### src/rtl/mc_controller_v2.sv
// Multicycle RISC-V control unit with wait-stated memory, watchdog and sticky fault.
// Define MC_BRANCH_EXT_EN to enable the full conditional-branch set (otherwise beq only).
module mc_controller_v2 #(
  parameter int MEM_TIMEOUT      = 16,
  parameter bit FAULT_ON_ILLEGAL = 1'b1
) (
  input  logic       clk,
  input  logic       reset_n,
  input  logic [6:0] op,
  input  logic [2:0] funct3,
  input  logic       funct7b5,
  input  logic       Zero,
  input  logic       Neg,
  input  logic       Ovf,
  input  logic       Carry,
  input  logic       MemReady,
  output logic       MemReq,
  output logic [2:0] ImmSrc,
  output logic [1:0] ALUSrcA,
  output logic [1:0] ALUSrcB,
  output logic [1:0] ResultSrc,
  output logic       AdrSrc,
  output logic [2:0] ALUControl,
  output logic       IRWrite,
  output logic       PCWrite,
  output logic       RegWrite,
  output logic       MemWrite,
  output logic       Fault,
  output logic [3:0] State
);

  typedef enum logic [3:0] {
    S_FETCH    = 4'd0,
    S_DECODE   = 4'd1,
    S_MEMADR   = 4'd2,
    S_MEMREAD  = 4'd3,
    S_MEMWB    = 4'd4,
    S_MEMWRITE = 4'd5,
    S_EXECR    = 4'd6,
    S_EXECI    = 4'd7,
    S_ALUWB    = 4'd8,
    S_JAL      = 4'd9,
    S_JALR_ADR = 4'd10,
    S_JALR     = 4'd11,
    S_LUI      = 4'd12,
    S_BRANCH   = 4'd13,
    S_FAULT    = 4'd15
  } state_t;

  localparam logic [6:0] OP_R    = 7'b0110011;
  localparam logic [6:0] OP_I    = 7'b0010011;
  localparam logic [6:0] OP_LD   = 7'b0000011;
  localparam logic [6:0] OP_ST   = 7'b0100011;
  localparam logic [6:0] OP_BR   = 7'b1100011;
  localparam logic [6:0] OP_JAL  = 7'b1101111;
  localparam logic [6:0] OP_JALR = 7'b1100111;
  localparam logic [6:0] OP_LUI  = 7'b0110111;

  localparam logic [2:0] ALU_ADD = 3'b000;
  localparam logic [2:0] ALU_SUB = 3'b001;
  localparam logic [2:0] ALU_AND = 3'b010;
  localparam logic [2:0] ALU_OR  = 3'b011;
  localparam logic [2:0] ALU_SLT = 3'b101;

  localparam int CW = (MEM_TIMEOUT > 0) ? $clog2(MEM_TIMEOUT + 1) : 1;

  state_t        state_q, state_d;
  logic [CW-1:0] wdog_q, wdog_d;
  logic          mem_req, ir_wr, pc_wr, reg_wr, mem_wr;
  logic          br_legal, br_take, wdog_hit;
  logic [2:0]    alu_dec;
  state_t        illegal_nxt;

`ifdef MC_BRANCH_EXT_EN
  always_comb begin
    br_legal = 1'b1;
    br_take  = 1'b0;
    case (funct3)
      3'b000:  br_take = Zero;
      3'b001:  br_take = ~Zero;
      3'b100:  br_take = Neg ^ Ovf;
      3'b101:  br_take = ~(Neg ^ Ovf);
      3'b110:  br_take = ~Carry;
      3'b111:  br_take = Carry;
      default: br_legal = 1'b0;
    endcase
  end
`else
  logic unused_flags;
  assign unused_flags = ^{Neg, Ovf, Carry};
  assign br_legal     = (funct3 == 3'b000);
  assign br_take      = Zero;
`endif

  always_comb begin
    alu_dec = ALU_ADD;
    case (funct3)
      3'b000:  alu_dec = (funct7b5 & op[5]) ? ALU_SUB : ALU_ADD;
      3'b010:  alu_dec = ALU_SLT;
      3'b110:  alu_dec = ALU_OR;
      3'b111:  alu_dec = ALU_AND;
      default: alu_dec = ALU_ADD;
    endcase
  end

  always_comb begin
    ImmSrc = 3'b000;
    case (op)
      OP_ST:   ImmSrc = 3'b001;
      OP_BR:   ImmSrc = 3'b010;
      OP_JAL:  ImmSrc = 3'b011;
      OP_LUI:  ImmSrc = 3'b100;
      default: ImmSrc = 3'b000;
    endcase
  end

  assign illegal_nxt = FAULT_ON_ILLEGAL ? S_FAULT : S_FETCH;
  // Fires on the last permitted wait cycle; a same-cycle MemReady completes instead.
  assign wdog_hit = (MEM_TIMEOUT != 0) && mem_req && !MemReady &&
                    (wdog_q == CW'(MEM_TIMEOUT - 1));

  always_comb begin
    state_d    = state_q;
    mem_req    = 1'b0;
    ir_wr      = 1'b0;
    pc_wr      = 1'b0;
    reg_wr     = 1'b0;
    mem_wr     = 1'b0;
    ALUSrcA    = 2'b00;
    ALUSrcB    = 2'b00;
    ResultSrc  = 2'b00;
    AdrSrc     = 1'b0;
    ALUControl = ALU_ADD;
    case (state_q)
      S_FETCH: begin
        mem_req   = 1'b1;
        ALUSrcB   = 2'b10;
        ResultSrc = 2'b10;
        if (MemReady) begin
          ir_wr   = 1'b1;
          pc_wr   = 1'b1;
          state_d = S_DECODE;
        end
      end
      S_DECODE: begin
        ALUSrcA = 2'b01;
        ALUSrcB = 2'b01;
        case (op)
          OP_R:          state_d = S_EXECR;
          OP_I:          state_d = S_EXECI;
          OP_LD, OP_ST:  state_d = S_MEMADR;
          OP_BR:         state_d = br_legal ? S_BRANCH : illegal_nxt;
          OP_JAL:        state_d = S_JAL;
          OP_JALR:       state_d = S_JALR_ADR;
          OP_LUI:        state_d = S_LUI;
          default:       state_d = illegal_nxt;
        endcase
      end
      S_MEMADR: begin
        ALUSrcA = 2'b10;
        ALUSrcB = 2'b01;
        state_d = (op == OP_ST) ? S_MEMWRITE : S_MEMREAD;
      end
      S_MEMREAD: begin
        mem_req = 1'b1;
        AdrSrc  = 1'b1;
        if (MemReady) state_d = S_MEMWB;
      end
      S_MEMWB: begin
        ResultSrc = 2'b01;
        reg_wr    = 1'b1;
        state_d   = S_FETCH;
      end
      S_MEMWRITE: begin
        mem_req = 1'b1;
        AdrSrc  = 1'b1;
        mem_wr  = MemReady;
        if (MemReady) state_d = S_FETCH;
      end
      S_EXECR: begin
        ALUSrcA    = 2'b10;
        ALUControl = alu_dec;
        state_d    = S_ALUWB;
      end
      S_EXECI: begin
        ALUSrcA    = 2'b10;
        ALUSrcB    = 2'b01;
        ALUControl = alu_dec;
        state_d    = S_ALUWB;
      end
      S_ALUWB: begin
        reg_wr  = 1'b1;
        state_d = S_FETCH;
      end
      // JALR shares JAL's outputs: PC takes the target held in ALUOut, ALU forms the link.
      S_JAL, S_JALR: begin
        ALUSrcA = 2'b01;
        ALUSrcB = 2'b10;
        pc_wr   = 1'b1;
        state_d = S_ALUWB;
      end
      S_JALR_ADR: begin
        ALUSrcA = 2'b10;
        ALUSrcB = 2'b01;
        state_d = S_JALR;
      end
      S_LUI: begin
        ALUSrcA = 2'b11;
        ALUSrcB = 2'b01;
        state_d = S_ALUWB;
      end
      S_BRANCH: begin
        ALUSrcA    = 2'b10;
        ALUControl = ALU_SUB;
        pc_wr      = br_take;
        state_d    = S_FETCH;
      end
      S_FAULT: state_d = S_FAULT;
      default: state_d = S_FAULT;
    endcase
    if (wdog_hit) state_d = S_FAULT;
  end

  always_comb begin
    wdog_d = wdog_q;
    if (state_d != state_q)        wdog_d = '0;
    else if (mem_req && !MemReady) wdog_d = wdog_q + 1'b1;
  end

  always_ff @(posedge clk or negedge reset_n) begin
    if (!reset_n) begin
      state_q <= S_FETCH;
      wdog_q  <= '0;
    end else begin
      state_q <= state_d;
      wdog_q  <= wdog_d;
    end
  end

  assign MemReq   = mem_req & reset_n;
  assign IRWrite  = ir_wr & reset_n;
  assign PCWrite  = pc_wr & reset_n;
  assign RegWrite = reg_wr & reset_n;
  assign MemWrite = mem_wr & reset_n;
  assign Fault    = (state_q == S_FAULT);
  assign State    = state_q;

endmodule

### config.mk
export PLATFORM = asap7
export DESIGN_NAME = mc_controller_v2
export DESIGN_NICKNAME = d
export VERILOG_FILES = /design/src/rtl/mc_controller_v2.sv
export SDC_FILE = /design/constraint.sdc
export NUM_CORES = 1
export LEC_CHECK = 0
export BUFFER_PORTS_ARGS = -buffer_cell BUFx2_ASAP7_75t_R
export CORE_MARGIN = 3
export CORE_UTILIZATION = 49
export CORNER = BC
export CTS_CLUSTER_DIAMETER = 15
export DETAILED_ROUTE_END_ITERATION = 10
export GPL_ROUTABILITY_DRIVEN = 0
export MAX_ROUTING_LAYER = M5
export PLACE_DENSITY = 0.89
export SLEW_MARGIN = 20
export SYNTH_ARGS = -nofsm -noshare
export SYNTH_HDL_FRONTEND = slang
export SYNTH_SLANG_ARGS = --single-unit
### constraint.sdc
# times in ps, capacitances in fF
create_clock -name clk -period 240 [get_ports clk]
set_input_delay 12 -clock clk [delete_from_list [all_inputs] [get_ports clk]]
set_output_delay 12 -clock clk [all_outputs]
set_load 0.5 [all_outputs]
==> summary.md, run 1 <==
| Metric | Value |
|---|---|
| Outcome | completed |
| Hold slack | 11.8 ps |
| Dpl hpwl | between 400 and 500 um |
| Remaining Overflow, GRT | 0 |
| Layout Nets | 250 |
| Share of layout cells above drive strength 1 | approximately 54% |
| DR vias/cell | 6.46 |
| Number of buffers created by CTS | 3 |
| Reg2reg setup slack | about 4.3 ps |
| Number of global-route vias before repair | around 1600 |
| Slew Viols, Final | 0 |
| IO Pins | around 40 |
| Ant. Diodes | 0 |
| Rel. slew slack | 90.5% |
| First-pass GRT wire length | 776 um |
| Die Y | roughly 12 um |
| Average cell area after synthesis | 0.119 um2 |
| Netlist Area Pre-Place | around 20 um2 |
| Final Hold Violating Endpoints | 0 |
| Longest Clk Path Bufs | 2 |
| Critical Path RT | 255 ps |
| Max H-tree Level | 1 |
| Cells after synthesis | ~160 |
| CP arrival | 251 ps |
| DRC violations left | 0 |
| Peak Freq | approximately 4200 MHz |
| Cell leakage power | 16.2 nW |
| Fillers | ~190 |
| Place WS | between 4 and 5 ps |
| Total wire length | around 530 um |
| Final period util | just under 100% |
| Nature of the critical path startpoint | flip-flop |
| Max VDD drop | 6.86 mV |
| Final-report setup violation count | 0 |
| Clock latency on the worst-skew pair | approximately 28 ps |
| Max Cap Viol | 0 |
| Die ar. | around 150 um2 |
| Max FO, Critical Path | 15 |
| Setup TNS | 0 ps |
| Primary FF master, synth | DFFASRHQNx1 |
| Root buffer cell | BUFx2 |
| Seq/Total Area, Yosys | between 10% and 20% |
| Power per cell area | 29900 nW/um2 |
| Commonest cells after routing, fill and taps aside | BUFx2, BUFx3, AND3x1, AND2x2 |
| Most common cell after layout, fill and taps aside | BUFx2 |
| Area delta synth->final | 31.0% |
| Unique masters post-synth | between 40 and 50 |
| Die Span X | 12.3 um |
| Starting density of the core | between 50% and 60% |
| DRT iter0 DRCs | 70 |
| # clock sinks | 9 |
| Register area | about 3.4 um2 |
| Hold Crit Class | in -> async |
| YS warnings | 1 |
| Largest net degree at the start of global routing | 16 |
| Tmin final | roughly 240 ps |
| Global-route usage over all layers | 5.03% |
| CTS tree | done |
| RR Startpoint | State[1]$_DFF_PN0_ |
| Drt wl/cell | around 1.9 um |
| Ys async rst share | 100% |
| Drt first pass iters | 3 |
| Non-Filler Instances | roughly 280 |
| Critical path type | reg -> reg |
| Skew final | between 1 and 1.5 ps |
| Final worst slack | between 4 and 5 ps |
| Overall power | roughly 0.77 mW |
| I/O Buffers | 37 |
| RSZ-0062 raised after global routing | false |
| Post-synthesis register bit count | 9 |
| Inst Count DP | 257 |
| Via count | 1777 |
| # rows | 22 |
| Core area | roughly 37 um2 |
| Clock transition at path regs | between 10 and 15 ps |
| Actual slew at the worst max-slew pin | 30.3 ps |
| Worst r2r dst | wdog_q[2]$_DFFE_PN0P_ |
| Post-route ant nets | 0 |
| Reg2Reg Depth | 8 |
| Worst setup EP type | flip-flop |
| Multi-input gate area | ~14 um2 |
## worst max-delay path by stage
stage                        from               endpoint  slack (ps)  depth (start not counted)
2_1_floorplan  State[3]$_DFF_PN0_  wdog_q[2]$_DFFE_PN0P_           5                          9
3_3_place_gp   State[3]$_DFF_PN0_  wdog_q[2]$_DFFE_PN0P_           3                          8
3_5_place_dp   State[3]$_DFF_PN0_  wdog_q[2]$_DFFE_PN0P_           4                          8
4_1_cts        State[3]$_DFF_PN0_  wdog_q[2]$_DFFE_PN0P_         0.2                          8
5_1_grt        State[1]$_DFF_PN0_  wdog_q[2]$_DFFE_PN0P_           1                          8
6_report       State[1]$_DFF_PN0_  wdog_q[2]$_DFFE_PN0P_           4                          8
## critical path: stages (launching register included)
cell and delay, ps:
DFFASRHQNx1 44, BUFx6f 19, INVx2 7, OR3x1 24
AO211x2 18, OA211x2 27, XNOR2x2 22, AND5x2 33
AND3x2 22
## state kept, by name, summed over array words and instances, names as in the netlist
name and cells:
State 4, wdog_q 5
## synth_stat cells (all sizes together), types with 2 or more instances
cell | count | area share (%)
AND2 | 14 | 6.3
AND3 | 15 | 6.8
AND4 | 8 | 4.2
AND5 | 3 | 2.7
AO21 | 11 | 4.9
AO221 | 2 | 1.5
AO32 | 6 | 3.6
BUF | 15 | 9.2
DFFASRHQN | 9 | 17
INV | 14 | 4.3
NAND2 | 11 | 4.9
NOR2 | 11 | 4.9
OA21 | 6 | 3.1
OA211 | 6 | 3.6
OAI21 | 3 | 1.8
OR2 | 2 | 0.89
OR3 | 8 | 3.7
OR4 | 2 | 1.1
XNOR2 | 3 | 2.5
XOR2 | 6 | 4.9
## cell type report
class	instances	area share, %
clock buffers	4	1.14
inverters	14	3.35
multi-input cells	125	52.8
flip-flops and latches	9	13.3
well taps	44	5.00
repair buffers	70	22.9
tie cells	9	1.53
## repair_timing
action / 4_1_cts / 5_1_grt
hold buffers: 2 / 0
hold endpoints to repair: 9 / 0
gates resized for setup: 0 / 3
setup buffers: 0 / 12
setup endpoints to repair: 0 / 5
## kinds of logic after synthesis
family	count (synthesis)	share of synthesized area, %
simple gates	75	36.3
compound gates	41	25.1
buf+inv	29	13.5
xor+xnor	9	7.44
flops	9	17.4
other cells	1	0.223
## power breakdown
| part | switching (mW) | internal, mW | leakage [nW] |
|---|---|---|---|
| clock network | 0.0197 | 0.0220 | 0.174 |
| logic | 0.301 | 0.350 | 15.1 |
| registers | 0.00916 | 0.0647 | 0.953 |
| total | 0.330 | 0.437 | 16.2 |
## metrics by stage
stage | area, um2 | util, %
5_1_grt | 25.7 | 69.0
2_1_floorplan | 19.9 | -
4_1_cts | 24.5 | 65.8
6_report | 25.7 | 69.0
3_3_place_gp | 24.0 | 64.6
3_5_place_dp | 24.0 | 64.6
## layer usage
metal	vias to the layer above	global-route usage, %	wire length, um
M7	-	-	0
M6	0	-	0
M5	0	1.18	17
M4	26	1.89	72
M3	128	8.06	268
M2	915	7.60	169
M1	708	-	-
Power figures use the tool's default switching activity.
==> run 2, diff against run 1 <==
--- a/config.mk
+++ b/config.mk
@@ -5,7 +5,7 @@
 export SDC_FILE = /design/constraint.sdc
 export NUM_CORES = 1
 export LEC_CHECK = 0
-export BUFFER_PORTS_ARGS = -buffer_cell BUFx2_ASAP7_75t_R
+export BUFFER_PORTS_ARGS = -buffer_cell BUFx4_ASAP7_75t_R
 export CORE_MARGIN = 3
 export CORE_UTILIZATION = 49
 export CORNER = BC
@@ -14,6 +14,7 @@
 export GPL_ROUTABILITY_DRIVEN = 0
 export MAX_ROUTING_LAYER = M5
 export PLACE_DENSITY = 0.89
+export RECOVER_POWER = 100
 export SLEW_MARGIN = 20
 export SYNTH_ARGS = -nofsm -noshare
 export SYNTH_HDL_FRONTEND = slang
==> summary.md, run 2 (synthesized netlist as in run 1, its figures left out) <==
| Metric | Value |
|---|---|
| Outcome | completed (unchanged) |
| Core area | 37.2 um2 (unchanged) |
| Dpl hpwl | 397 um (was 408 um) |
| Share of layout cells above drive strength 1 | 51.8% (was 54.1%) |
| DR vias/cell | 6.56 (was 6.46) |
| CTS tree | done (unchanged) |
| # rows | 22 (unchanged) |
| Clock transition at path regs | 13 ps (about the same) |
| Max reg flops | 5 (unchanged) |
| Peak Freq | 4230 MHz (was 4240 MHz) |
| Layout Nets | 237 (was 250) |
| Drt first pass iters | 3 (unchanged) |
| Final-report setup violation count | 0 (unchanged) |
| Final Hold Violating Endpoints | 0 (unchanged) |
| Clock latency on the worst-skew pair | 29 ps (was 28 ps) |
| Power per cell area | 29200 nW/um2 (was 29900 nW/um2) |
| Number of buffers created by CTS | 3 (unchanged) |
| Die Y | 12.3 um (unchanged) |
| Max H-tree Level | 1 (unchanged) |
| Longest Clk Path Bufs | 2 (unchanged) |
| Tmin final | 236 ps (about the same) |
| Fillers | 197 (was 191) |
| Die ar. | 152 um2 (unchanged) |
| Total wire length | 492 um (was 528 um) |
| DRT iter0 DRCs | 42 (was 70) |
| Skew final | 1.66 ps (was 1.35 ps) |
| Cell Area, Placed | 24.8 um2 (was 24.0 um2) |
| I/O Buffers | 37 (unchanged) |
| Number of global-route vias before repair | 1537 (was 1593) |
| Register area | 3.41 um2 (unchanged) |
| CP arrival | 251 ps (about the same) |
| Multi-input gate area | 13.7 um2 (was 13.6 um2) |
| IO Pins | 41 (unchanged) |
| Largest net degree at the start of global routing | 15 (was 16) |
| Post-route ant nets | 0 (unchanged) |
| Remaining Overflow, GRT | 0 (unchanged) |
| Worst setup EP type | flip-flop (unchanged) |
| Reg with most FFs | wdog_q (unchanged) |
| Final period util | 98.5% (was 98.2%) |
| Critical Path RT | 255 ps (about the same) |
| Root buffer cell | BUFx2 (unchanged) |
| Area delta synth->final | 31.5% (was 31.0%) |
| Die Span X | 12.3 um (unchanged) |
| # clock sinks | 9 (unchanged) |
| Most common cell after layout, fill and taps aside | BUFx4 (was BUFx2) |
| Cell leakage power | 16.5 nW (was 16.2 nW) |
| Starting density of the core | 52.7% (unchanged) |
| Fin area | 25.8 um2 (was 25.7 um2) |
| Place WS | 3.73 ps (was 4.35 ps) |
| Critical path, cell by cell | BUFx6f, INVx8, AND2x4, OA21x2, AO221x1, XNOR2x1, AND5x2, AND3x2 (was BUFx6f, INVx2, OR3x1, AO211x2, OA211x2, XNOR2x2, AND5x2, AND3x2) |
| Nature of the critical path startpoint | flip-flop (unchanged) |
| Hold Crit Class | in -> async (unchanged) |
| Critical path type | reg -> reg (unchanged) |
| Max Cap Viol | 0 (unchanged) |
| Rel. slew slack | 83.4% (was 90.5%) |
| CP max-delay cell | DFFASRHQNx1 (unchanged) |
| DRC violations left | 0 (unchanged) |
| First-pass GRT wire length | 771 um (was 776 um) |
| Ant. Diodes | 0 (unchanged) |
| Drt wl/cell | 1.88 um (was 1.92 um) |
| Commonest cells after routing, fill and taps aside | BUFx4, AND3x1, AND2x2 (was BUFx2, BUFx3, AND3x1, AND2x2) |
| Actual slew at the worst max-slew pin | 53.0 ps (was 30.3 ps) |
| Final worst slack | 3.55 ps (was 4.31 ps) |
| Global-route usage over all layers | 4.98% (was 5.03%) |
| Slew Viols, Final | 0 (unchanged) |
| Overall power | 0.753 mW (was 0.767 mW) |
| Max FO, Critical Path | 7 (was 15) |
| Via count | 1718 (was 1777) |
| Max VDD drop | 6.97 mV (was 6.86 mV) |
| Slowest Stage Delay on Critical Path | 55 ps (was 44 ps) |
-- run 2: through the flow --
step	util [%]	TNS (ps)	std cells	hold slack, ps
6_report	69.2	0	262	13.2
5_1_grt	69.2	-1.12	262	14.6
4_1_cts	67.9	0	259	12.5
3_5_place_dp	66.7	0	253	22.0
3_3_place_gp	66.7	0	253	22.0
2_1_floorplan	-	0	172	-4.90
-- run 2: power by group --
part / switching (mW) / total, mW / internal, mW
Clock: 0.0195 / 0.0415 / 0.0220
Combinational: 0.281 / 0.630 / 0.349
Sequential: 0.0162 / 0.0810 / 0.0648
-- run 2: worst max-delay path: cells and delay by family, from the launching register on --
family                 cells  cell delay [ps]
AND/OR/NAND/NOR            3               73
AO/OA/AOI/OAI              2               40
flip-flops                 1               55
buffers and inverters      2               31
XOR/XNOR                   1               18
-- run 2: area by class of cell --
cell class,instances,area share (%)
Tie cell,9,1.53
Multi-Input combinational cell,125,53.1
Clock buffer,4,1.13
Tap cell,44,4.98
Sequential cell,9,13.2
Timing Repair Buffer,57,22.8
Inverter,14,3.28
-- run 2: worst paths after layout --
| kind | startpoint | to | slack (ps) | depth (start not counted) |
|---|---|---|---|---|
| max | State[2]$_DFF_PN0_ | wdog_q[2]$_DFFE_PN0P_ | 4 | 8 |
| min | reset_n | State[3]$_DFF_PN0_ | 13 | 3 |
| max reg2reg | State[2]$_DFF_PN0_ | wdog_q[2]$_DFFE_PN0P_ | 4 | 8 |
| min reg2reg | wdog_q[2]$_DFFE_PN0P_ | wdog_q[2]$_DFFE_PN0P_ | 63 | 3 |
| max in group asynchronous | reset_n | wdog_q[2]$_DFFE_PN0P_ | 214 | 3 |
| min in group clk | MemReady | State[2]$_DFF_PN0_ | 28 | 4 |
-- run 2: per-layer routing --
metal,GRT usage [%],vias to the layer above,wire (um)
M5,1.20,0,17
M2,8.03,891,167
M6,-,0,0
M4,1.97,19,75
M7,-,-,0
M3,7.40,127,231
M1,-,681,-
-- run 2: timing repair --
item | 4_1_cts | 5_1_grt
setup endpoints to repair | 0 | 4
hold endpoints to repair | 9 | 0
setup buffers | 0 | 3
gates resized for setup | 0 | 6
hold buffers | 2 | 0
==> run 3, diff against run 2 <==
--- a/config.mk
+++ b/config.mk
@@ -6,6 +6,7 @@
 export NUM_CORES = 1
 export LEC_CHECK = 0
 export BUFFER_PORTS_ARGS = -buffer_cell BUFx4_ASAP7_75t_R
+export CORE_ASPECT_RATIO = 1.25
 export CORE_MARGIN = 3
 export CORE_UTILIZATION = 49
 export CORNER = BC
==> summary.md, run 3 (synthesized netlist as in run 1, its figures left out) <==
| Metric | Value |
|---|---|
| Nature of the critical path startpoint | flip-flop (unchanged) |
| Final worst slack | 0.0330 ps (was 3.55 ps) |
| Ant. Diodes | 0 (unchanged) |
| Final-report setup violation count | 0 (unchanged) |
| Max VDD drop | 12.8 mV (was 6.97 mV) |
| Die ar. | 152 um2 (about the same) |
| Final Hold Violating Endpoints | 0 (unchanged) |
| Critical path, cell by cell | BUFx3, AND3x1, AO221x1, AO221x1, XNOR2x1, AND5x2, AND3x2 (was BUFx6f, INVx8, AND2x4, OA21x2, AO221x1, XNOR2x1, AND5x2, AND3x2) |
| Total wire length | 491 um (was 492 um) |
| Crit path from | State[3]$_DFF_PN0_ (was State[2]$_DFF_PN0_) |
| Clock transition at path regs | 13 ps (about the same) |
| Place WS | 0.132 ps (was 3.73 ps) |
| Worst path buffer plus inverter count | 1 (was 2) |
| Reg with most FFs | wdog_q (unchanged) |
| CTS tree | done (unchanged) |
| Max H-tree Level | 1 (unchanged) |
| Layout Nets | 240 (was 237) |
| CP arrival | 255 ps (was 251 ps) |
| RR Startpoint | State[3]$_DFF_PN0_ (was State[2]$_DFF_PN0_) |
| Die Span X | 11.7 um (was 12.3 um) |
| Skew final | 1.44 ps (was 1.66 ps) |
| Max Cap Viol | 0 (unchanged) |
| Clock latency on the worst-skew pair | 28 ps (was 29 ps) |
| Peak Freq | 4170 MHz (was 4230 MHz) |
| Dpl hpwl | 412 um (was 397 um) |
| Area delta synth->final | 31.5% (about the same) |
| Reg2reg setup slack | 0.03 ps (was 4 ps) |
| Max reg flops | 5 (unchanged) |
| Global-route usage over all layers | 5.04% (was 4.98%) |
| Core area | 37.9 um2 (was 37.2 um2) |
| DRT iter0 DRCs | 28 (was 42) |
| Remaining Overflow, GRT | 0 (unchanged) |
| Share of layout cells above drive strength 1 | 51.6% (was 51.8%) |
| Drt first pass iters | 2 (was 3) |
| Final period util | 100% (was 98.5%) |
| Critical path type | reg -> reg (unchanged) |
| Most common cell after layout, fill and taps aside | BUFx4 (unchanged) |
| Number of buffers created by CTS | 3 (unchanged) |
| Fillers | 190 (was 197) |
| Worst r2r dst | wdog_q[2]$_DFFE_PN0P_ (unchanged) |
| Commonest cells after routing, fill and taps aside | BUFx4, BUFx3, AND3x1, AND2x2 (was BUFx4, AND3x1, AND2x2) |
| Longest Clk Path Bufs | 2 (unchanged) |
| Setup TNS | 0 ps (unchanged) |
| Outcome | completed (unchanged) |
| Overall power | 0.738 mW (was 0.753 mW) |
| Number of global-route vias before repair | 1641 (was 1537) |
| Top Family by Delay on Critical Path | simple AND/OR/NAND/NOR gates (unchanged) |
| # rows | 25 (was 22) |
| IO Pins | 41 (unchanged) |
| Largest net degree at the start of global routing | 15 (unchanged) |
| Slew Viols, Final | 0 (unchanged) |
| Die Y | 13.1 um (was 12.3 um) |
| Max FO, Critical Path | 7 (unchanged) |
| Slowest Stage Delay on Critical Path | 58 ps (was 55 ps) |
| Hold Crit Class | in -> async (unchanged) |
| Tmin final | 240 ps (was 236 ps) |
| I/O Buffers | 37 (unchanged) |
| # clock sinks | 9 (unchanged) |
| First-pass GRT wire length | 783 um (was 771 um) |
| CP max-delay cell | DFFASRHQNx1 (unchanged) |
| Most used cell, CP | AO221x1 |
| Worst setup EP type | flip-flop (unchanged) |
| Critical Path RT | 255 ps (about the same) |
| Reg2Reg Depth | 7 (was 8) |
| Final core occ | 68.0% (was 69.2%) |
| Actual slew at the worst max-slew pin | 46.1 ps (was 53.0 ps) |
| Power per cell area | 28600 nW/um2 (was 29200 nW/um2) |
| DRC violations left | 0 (unchanged) |
| Starting density of the core | 51.7% (was 52.7%) |
| RSZ-0062 raised after global routing | true |
| Root buffer cell | BUFx2 (unchanged) |
| DR vias/cell | 6.36 (was 6.56) |
| Rel. slew slack | 85.6% (was 83.4%) |
| Via count | 1724 (was 1718) |
| Cell leakage power | 16.2 nW (was 16.5 nW) |
| Post-route ant nets | 0 (unchanged) |
| Drt wl/cell | 1.81 um (was 1.88 um) |
run 3: cell types whose count changed in the layout (fill, tap and decap cells not counted), sizes merged:
cell	previous run	this run
BUF	61	64
run 3: per-layer routing:
layer  routed length, um  global-route usage (%)  vias up
M3                   260                    8.79       90
M6                     0                       -        0
M7                     0                       -        -
M2                   147                    6.76      922
M1                     -                       -      689
M4                    58                    1.77       23
M5                    24                    1.34        0
run 3: report_power, final:
group | total (mW) | switching, mW | internal, mW
logic | 0.611 | 0.268 | 0.343
registers | 0.0855 | 0.0207 | 0.0648
clock network | 0.0412 | 0.0191 | 0.0220
run 3: layout make-up:
cell class | instances | area [um2] | share of cell area (%)
clock buffers | 4 | 0.292 | 1.13
inverters | 14 | 0.860 | 3.34
multi-input cells | 125 | 13.5 | 52.4
flip-flops and latches | 9 | 3.41 | 13.2
well taps | 50 | 1.46 | 5.66
tie cells | 9 | 0.394 | 1.53
repair buffers | 60 | 5.86 | 22.7
run 3: worst register-to-register path, stage by stage (launching register included):
cell and delay, ps:
DFFASRHQNx1 58, BUFx3 26, AND3x1 22, AO221x1 20, AO221x1 26, XNOR2x1 18, AND5x2 34, AND3x2 22
run 3: worst max-delay path by stage:
stage | endpoint | slack, ps | depth (start not counted)
after floorplan | wdog_q[2]$_DFFE_PN0P_ | 5 | 9
after global placement | wdog_q[2]$_DFFE_PN0P_ | 1 | 8
after detailed placement | wdog_q[2]$_DFFE_PN0P_ | 0.1 | 8
after CTS | wdog_q[2]$_DFFE_PN0P_ | 2 | 7
after global routing | wdog_q[2]$_DFFE_PN0P_ | -3 | 7
final | wdog_q[2]$_DFFE_PN0P_ | 0.03 | 7
run 3: repair_timing:
action                                  in CTS  in global routing
endpoints found under the setup margin       1                  2
resized for setup                            0                  1
hold buffers                                 2                  0
pin swaps                                    1                  2
setup buffers                                2                  3
endpoints found under the hold margin        9                  0
run 3: stage by stage:
stage	hold WS, ps	instance area, um2	instances
global placement	21.4	24.9	260
global route	14.6	25.8	271
floorplan	-4.90	19.9	172
detailed placement	21.3	24.9	260
CTS	13.3	25.5	268
finish	13.0	25.8	271
